`config.mk`:
```
export PLATFORM = asap7
export DESIGN_NAME = keypad_emulator
export DESIGN_NICKNAME = d
export VERILOG_FILES = /design/src/rtl/keypad_emulator.sv
export SDC_FILE = /design/constraint.sdc
export NUM_CORES = 1
export LEC_CHECK = 0
export ABC_AREA = 0
export BUFFER_PORTS_ARGS = -buffer_cell BUFx2_ASAP7_75t_R
export CELL_PAD_IN_SITES_DETAIL_PLACEMENT = 0
export CELL_PAD_IN_SITES_GLOBAL_PLACEMENT = 2
export CORE_MARGIN = 1
export CORE_UTILIZATION = 40
export CORNER = TC
export DETAILED_ROUTE_END_ITERATION = 8
export PLACE_DENSITY = 0.83
export SYNTH_ARGS = -nofsm -noshare
export SYNTH_HDL_FRONTEND = slang
export SYNTH_SLANG_ARGS = --single-unit
```
`constraint.sdc`:
```
# times in ps, capacitances in fF
create_clock -name clk -period 430 [get_ports clk]
set_input_delay 86 -clock clk [delete_from_list [all_inputs] [get_ports clk]]
set_output_delay 86 -clock clk [all_outputs]
set_load 5 [all_outputs]
```
`src/rtl/keypad_emulator.sv`:
```
// keypad_emulator
//   Far end of a 4-row x 3-column matrix keypad scan interface. Accepts one key
//   code over a valid/ready handshake and plays out a full key press (press
//   bounce, hold, release bounce, inter-key gap). While the emulated contact
//   is closed, the key's column line follows its row strobe one cycle late.
//
// Ports
//   clk, rst_n          clock (rising edge), asynchronous active-low reset
//   key_valid/key_code  key request: 0-9 digits, 10 = *, 11 = #, 12-15 illegal
//   key_ready           idle, a request on this edge will be accepted
//   busy                press sequence in progress
//   done                one-cycle pulse in the first idle cycle after a sequence
//   err                 one-cycle pulse after an illegal-code handshake
//   B, G, F, D          row strobes from the scanner, active-high
//   C, A, E             column returns, active-high, registered
//
// Key map (row: C A E):  B: 1 2 3   G: 4 5 6   F: 7 8 9   D: * 0 #
module keypad_emulator #(
  parameter int unsigned BOUNCE_CYC     = 1000,
  parameter int unsigned BOUNCE_TOGGLES = 4,
  parameter int unsigned HOLD_CYC       = 2000000,
  parameter int unsigned GAP_CYC        = 1000000
) (
  input  logic       clk,
  input  logic       rst_n,
  input  logic       key_valid,
  input  logic [3:0] key_code,
  output logic       key_ready,
  output logic       busy,
  output logic       done,
  output logic       err,
  input  logic       B,
  input  logic       G,
  input  logic       F,
  input  logic       D,
  output logic       C,
  output logic       A,
  output logic       E
);

  typedef enum logic [2:0] {
    IDLE      = 3'd0,
    PRESS_BNC = 3'd1,
    HOLD      = 3'd2,
    REL_BNC   = 3'd3,
    GAP       = 3'd4
  } state_t;

  // Terminal counts; every phase counter runs 0 .. LAST and then wraps.
  localparam logic [31:0] BNC_LAST  = 32'(BOUNCE_CYC - 1);
  localparam logic [31:0] SEG_LAST  = 32'(2 * BOUNCE_TOGGLES - 1);
  localparam logic [31:0] HOLD_LAST = 32'(HOLD_CYC - 1);
  localparam logic [31:0] GAP_LAST  = 32'(GAP_CYC - 1);

  state_t      state_q, state_d;
  logic [31:0] cnt_q, cnt_d;       // cycles within current segment/phase
  logic [31:0] seg_q, seg_d;       // bounce segment index
  logic [3:0]  row_sel_q, row_sel_d; // one-hot {D,F,G,B} of latched key
  logic [2:0]  col_sel_q, col_sel_d; // one-hot {E,A,C} of latched key
  logic [2:0]  col_q, col_d;
  logic        done_q, done_d;
  logic        err_q, err_d;
  logic        contact;
  logic [3:0]  rows;

  assign rows = {D, F, G, B};

  // Legal key code -> {row one-hot, column one-hot}
  function automatic logic [6:0] decode(input logic [3:0] code);
    logic [6:0] r;
    case (code)
      4'd1:    r = {4'b0001, 3'b001};
      4'd2:    r = {4'b0001, 3'b010};
      4'd3:    r = {4'b0001, 3'b100};
      4'd4:    r = {4'b0010, 3'b001};
      4'd5:    r = {4'b0010, 3'b010};
      4'd6:    r = {4'b0010, 3'b100};
      4'd7:    r = {4'b0100, 3'b001};
      4'd8:    r = {4'b0100, 3'b010};
      4'd9:    r = {4'b0100, 3'b100};
      4'd10:   r = {4'b1000, 3'b001};
      4'd0:    r = {4'b1000, 3'b010};
      4'd11:   r = {4'b1000, 3'b100};
      default: r = 7'b0;
    endcase
    return r;
  endfunction

  // Contact state: press bounce starts closed on even segments, release
  // bounce starts open, so the two phases are mirror images on seg_q[0].
  always_comb begin
    contact = 1'b0;
    case (state_q)
      PRESS_BNC: contact = ~seg_q[0];
      HOLD:      contact = 1'b1;
      REL_BNC:   contact = seg_q[0];
      default:   contact = 1'b0;
    endcase
  end

  always_comb begin
    state_d   = state_q;
    cnt_d     = cnt_q;
    seg_d     = seg_q;
    row_sel_d = row_sel_q;
    col_sel_d = col_sel_q;
    done_d    = 1'b0;
    err_d     = 1'b0;
    case (state_q)
      IDLE: begin
        if (key_valid) begin
          if (key_code < 4'd12) begin
            state_d                = PRESS_BNC;
            cnt_d                  = '0;
            seg_d                  = '0;
            {row_sel_d, col_sel_d} = decode(key_code);
          end else begin
            err_d = 1'b1;
          end
        end
      end
      PRESS_BNC, REL_BNC: begin
        if (cnt_q == BNC_LAST) begin
          cnt_d = '0;
          if (seg_q == SEG_LAST) begin
            seg_d   = '0;
            state_d = (state_q == PRESS_BNC) ? HOLD : GAP;
          end else begin
            seg_d = seg_q + 32'd1;
          end
        end else begin
          cnt_d = cnt_q + 32'd1;
        end
      end
      HOLD: begin
        if (cnt_q == HOLD_LAST) begin
          cnt_d   = '0;
          state_d = REL_BNC;
        end else begin
          cnt_d = cnt_q + 32'd1;
        end
      end
      GAP: begin
        if (cnt_q == GAP_LAST) begin
          cnt_d   = '0;
          state_d = IDLE;
          done_d  = 1'b1;
        end else begin
          cnt_d = cnt_q + 32'd1;
        end
      end
      default: begin
        state_d = IDLE;
        cnt_d   = '0;
        seg_d   = '0;
      end
    endcase
  end

  // Multiple rows high is fine: only the key's own row matters.
  always_comb begin
    col_d = 3'b000;
    if (contact && |(rows & row_sel_q)) col_d = col_sel_q;
  end

  always_ff @(posedge clk or negedge rst_n) begin
    if (!rst_n) begin
      state_q   <= IDLE;
      cnt_q     <= '0;
      seg_q     <= '0;
      row_sel_q <= '0;
      col_sel_q <= '0;
      col_q     <= '0;
      done_q    <= 1'b0;
      err_q     <= 1'b0;
    end else begin
      state_q   <= state_d;
      cnt_q     <= cnt_d;
      seg_q     <= seg_d;
      row_sel_q <= row_sel_d;
      col_sel_q <= col_sel_d;
      col_q     <= col_d;
      done_q    <= done_d;
      err_q     <= err_d;
    end
  end

  assign key_ready = (state_q == IDLE);
  assign busy      = (state_q != IDLE);
  assign done      = done_q;
  assign err       = err_q;
  assign {E, A, C} = col_q;

endmodule
```
==> qor.txt <==
Hold/Removal Path Class: input port to async pin
post-synth top area cell: DFFASRHQNx1
Main synth FF type: DFFASRHQNx1
share of cells above drive strength 1: 21.5%
vias in the first global route: 3959
outcome: finished clean
Post-Syn Area per Cell: 0.148 um^2
core region area: 155 um^2
die area: 211 um^2
crit-path max FO: 6
clock power share: 39.4%
io pins: 18
Max Fclk: 2430 MHz
CTS tree: built
nature of the critical path endpoint: flip-flop
first-pass GRT wire length: 1860 um
total track usage: 6.67%
sum of negative setup slack: 0 ps
Die Ht: 14.5 um
Avg WL per Cell: 1.76 um
post-synth cell types: 39
Switch Pwr: 0.121 mW
Buffers on Ports: 17
Setup Viol. Count Final: 0
drt total wl: 1100 um
gr ovfl total: 0
RSZ-0062 raised after global routing: no
Synth top area share: 47.7%
largest net degree at the start of global routing: 44
DR WL M3: 552 um
peak supply drop: 0.00168 V
H-tree Lvls: 3
M4 Wirelength: 53 um
# rows: 46
post-CTS setup buffers: 0
crit share post-route: 95.8%
CTS Buffer Depth: 2
width of the die: 14.5 um
total power: 0.384 mW
Worst Clk Skew: 4.98 ps
diodes inserted: 0
Tmin final: 412 ps
Worst-Margin Slew: 180 ps
post-synthesis register bit count: 79
vias per inst: 6.77
max_cap viols: 0
mapped cell area: 62.8 um^2
M2 wire length: 461 um
PostCTS Resize Cnt: 0
Async S/R FF share, synth: 100%
CTS root buffer: BUFx4
clk slew on worst S/H paths: 25 ps
Seq/Total Area, Yosys: 47.7%
internal cell power: 0.263 mW
sw frac: 31.4%
area added between synthesis and finish: 14.1%
Detail Route Antenna Nets: 0
Vias: 4211
Synth Instances: 425
P_leak: 52.2 nW
most frequent cells in the layout: DFFASRHQNx1, TIEHIx1, NAND2x1
R2R Setup Slk: 18 ps
DR iter-0 viols: 87
Critical R2R Capture: cnt_q[31]$_DFFE_PN0P_
worst path required time: 477 ps
TritonRoute pass-1 iters: 3
Comb pwr share: 16.2%
clk sink count: 79
Worst setup SP type: flip-flop
hold bufs inserted after CTS: 0
Final Hold Fails: 0
Max Slew Vio Count: 0
Worst Reg2Reg Path Length in Cells: 7
hpwl dp: 773 um
gpl congestion: 0.513
register share of total power: 44.4%
DRC: 0
Pwr Density: 5360 nW/um^2
cts bufs inserted: 9
headroom to the max-slew limit: 43.7%
synth top area cells: DFFASRHQNx1, NAND2x1, AND3x1, OR3x1, OAI21x1
Final nets: 537
Critical R2R Launch: cnt_q[0]$_DFFE_PN0P_
Crit path arrival time: 459 ps
Initial Utilization: 40.5%
CP Class: flip-flop to flip-flop
Clock Latency Late Sink: 64 ps
Ys Warns: 1
power by group through the flow:
stage	Sequential (mW)	Clock, mW	Combinational (mW)
floorplan	0.172	0	0.0517
detailed placement	0.175	0	0.0619
global route	0.172	0.161	0.0658
global placement	0.174	0	0.0612
finish	0.170	0.151	0.0621
CTS	0.170	0.154	0.0621
worst max path at each step:
stage	start	slack, ps	cells after the start	to
finish	cnt_q[0]$_DFFE_PN0P_	18	7	cnt_q[31]$_DFFE_PN0P_
global route	cnt_q[0]$_DFFE_PN0P_	8	7	cnt_q[31]$_DFFE_PN0P_
CTS	cnt_q[0]$_DFFE_PN0P_	21	7	cnt_q[31]$_DFFE_PN0P_
detailed placement	cnt_q[0]$_DFFE_PN0P_	28	7	cnt_q[31]$_DFFE_PN0P_
global placement	cnt_q[0]$_DFFE_PN0P_	32	7	cnt_q[31]$_DFFE_PN0P_
floorplan	cnt_q[0]$_DFFE_PN0P_	25	8	cnt_q[31]$_DFFE_PN0P_
cells in the mapped netlist, types with 2 or more instances:
| master | instances |
|---|---|
| NAND2x1 | 39 |
| AO21x1 | 8 |
| OR2x2 | 9 |
| OR3x1 | 38 |
| AND2x2 | 14 |
| AND4x1 | 11 |
| NOR2x1 | 20 |
| AOI211x1 | 2 |
| BUFx6f | 2 |
| XOR2x2 | 7 |
| OA211x2 | 9 |
| AND3x1 | 38 |
| OA21x2 | 7 |
| AND5x1 | 5 |
| OR5x1 | 4 |
| OAI21x1 | 25 |
| DFFASRHQNx1 | 79 |
| OR4x2 | 5 |
| BUFx3 | 8 |
| XNOR2x2 | 5 |
| AO32x1 | 5 |
| INVx1 | 32 |
| OR4x1 | 19 |
| AOI21x1 | 7 |
| OR2x4 | 2 |
| BUFx2 | 12 |
registers in the layout (all words and copies together), names as in the netlist:
signal and count:
cnt_q 32, col_q 3, state_q 3, done 1, err 1, seg_q 32
row_sel_q 4, col_sel_q 3
area by class of cell:
| type | count | area, um^2 |
|---|---|---|
| Clock buffer | 14 | 1.78 |
| Clock inverter | 1 | 0.0875 |
| Fill cell | 787 | 83.3 |
| Inverter | 32 | 1.40 |
| Multi-Input combinational cell | 290 | 29.4 |
| Sequential cell | 79 | 29.9 |
| Tap cell | 92 | 2.68 |
| Tie cell | 79 | 3.46 |
| Timing Repair Buffer | 35 | 2.87 |
stage by stage:
stage	hold slack [ps]	cells	instance area (um^2)	worst slack, ps	util [%]
floorplan	54.8	503	66.2	25.0	-
global placement	56.9	607	69.8	32.4	45.0
detailed placement	57.3	607	69.8	28.0	45.0
CTS	43.7	622	71.6	20.5	46.2
global route	42.5	622	71.6	8.12	46.2
finish	42.1	622	71.6	18.1	46.2
critical path: stages, from the launching register on:
cell	delay, ps
DFFASRHQNx1	80
OR4x1	54
OR3x1	42
OR4x1	48
OR4x2	57
OR5x1	55
XOR2x2	38
AND2x4	18
logic make-up after synthesis:
logic type | synth area share, %
AOI/OAI and AO/OA | 12.4
and+or+nand+nor | 31.4
xor gates and xnor gates | 3.07
buffers and inverters | 5.39
other | 0.0697
DFF | 47.7
metal layers:
layer	part of all wire (%)	GRT usage (%)
M2	42	15.7
M3	50	13.2
M4	4.8	1.50
M5	2.5	2.19
M6	0	0
M7	0	0
No activity file was read; power rests on OpenSTA's default activity.
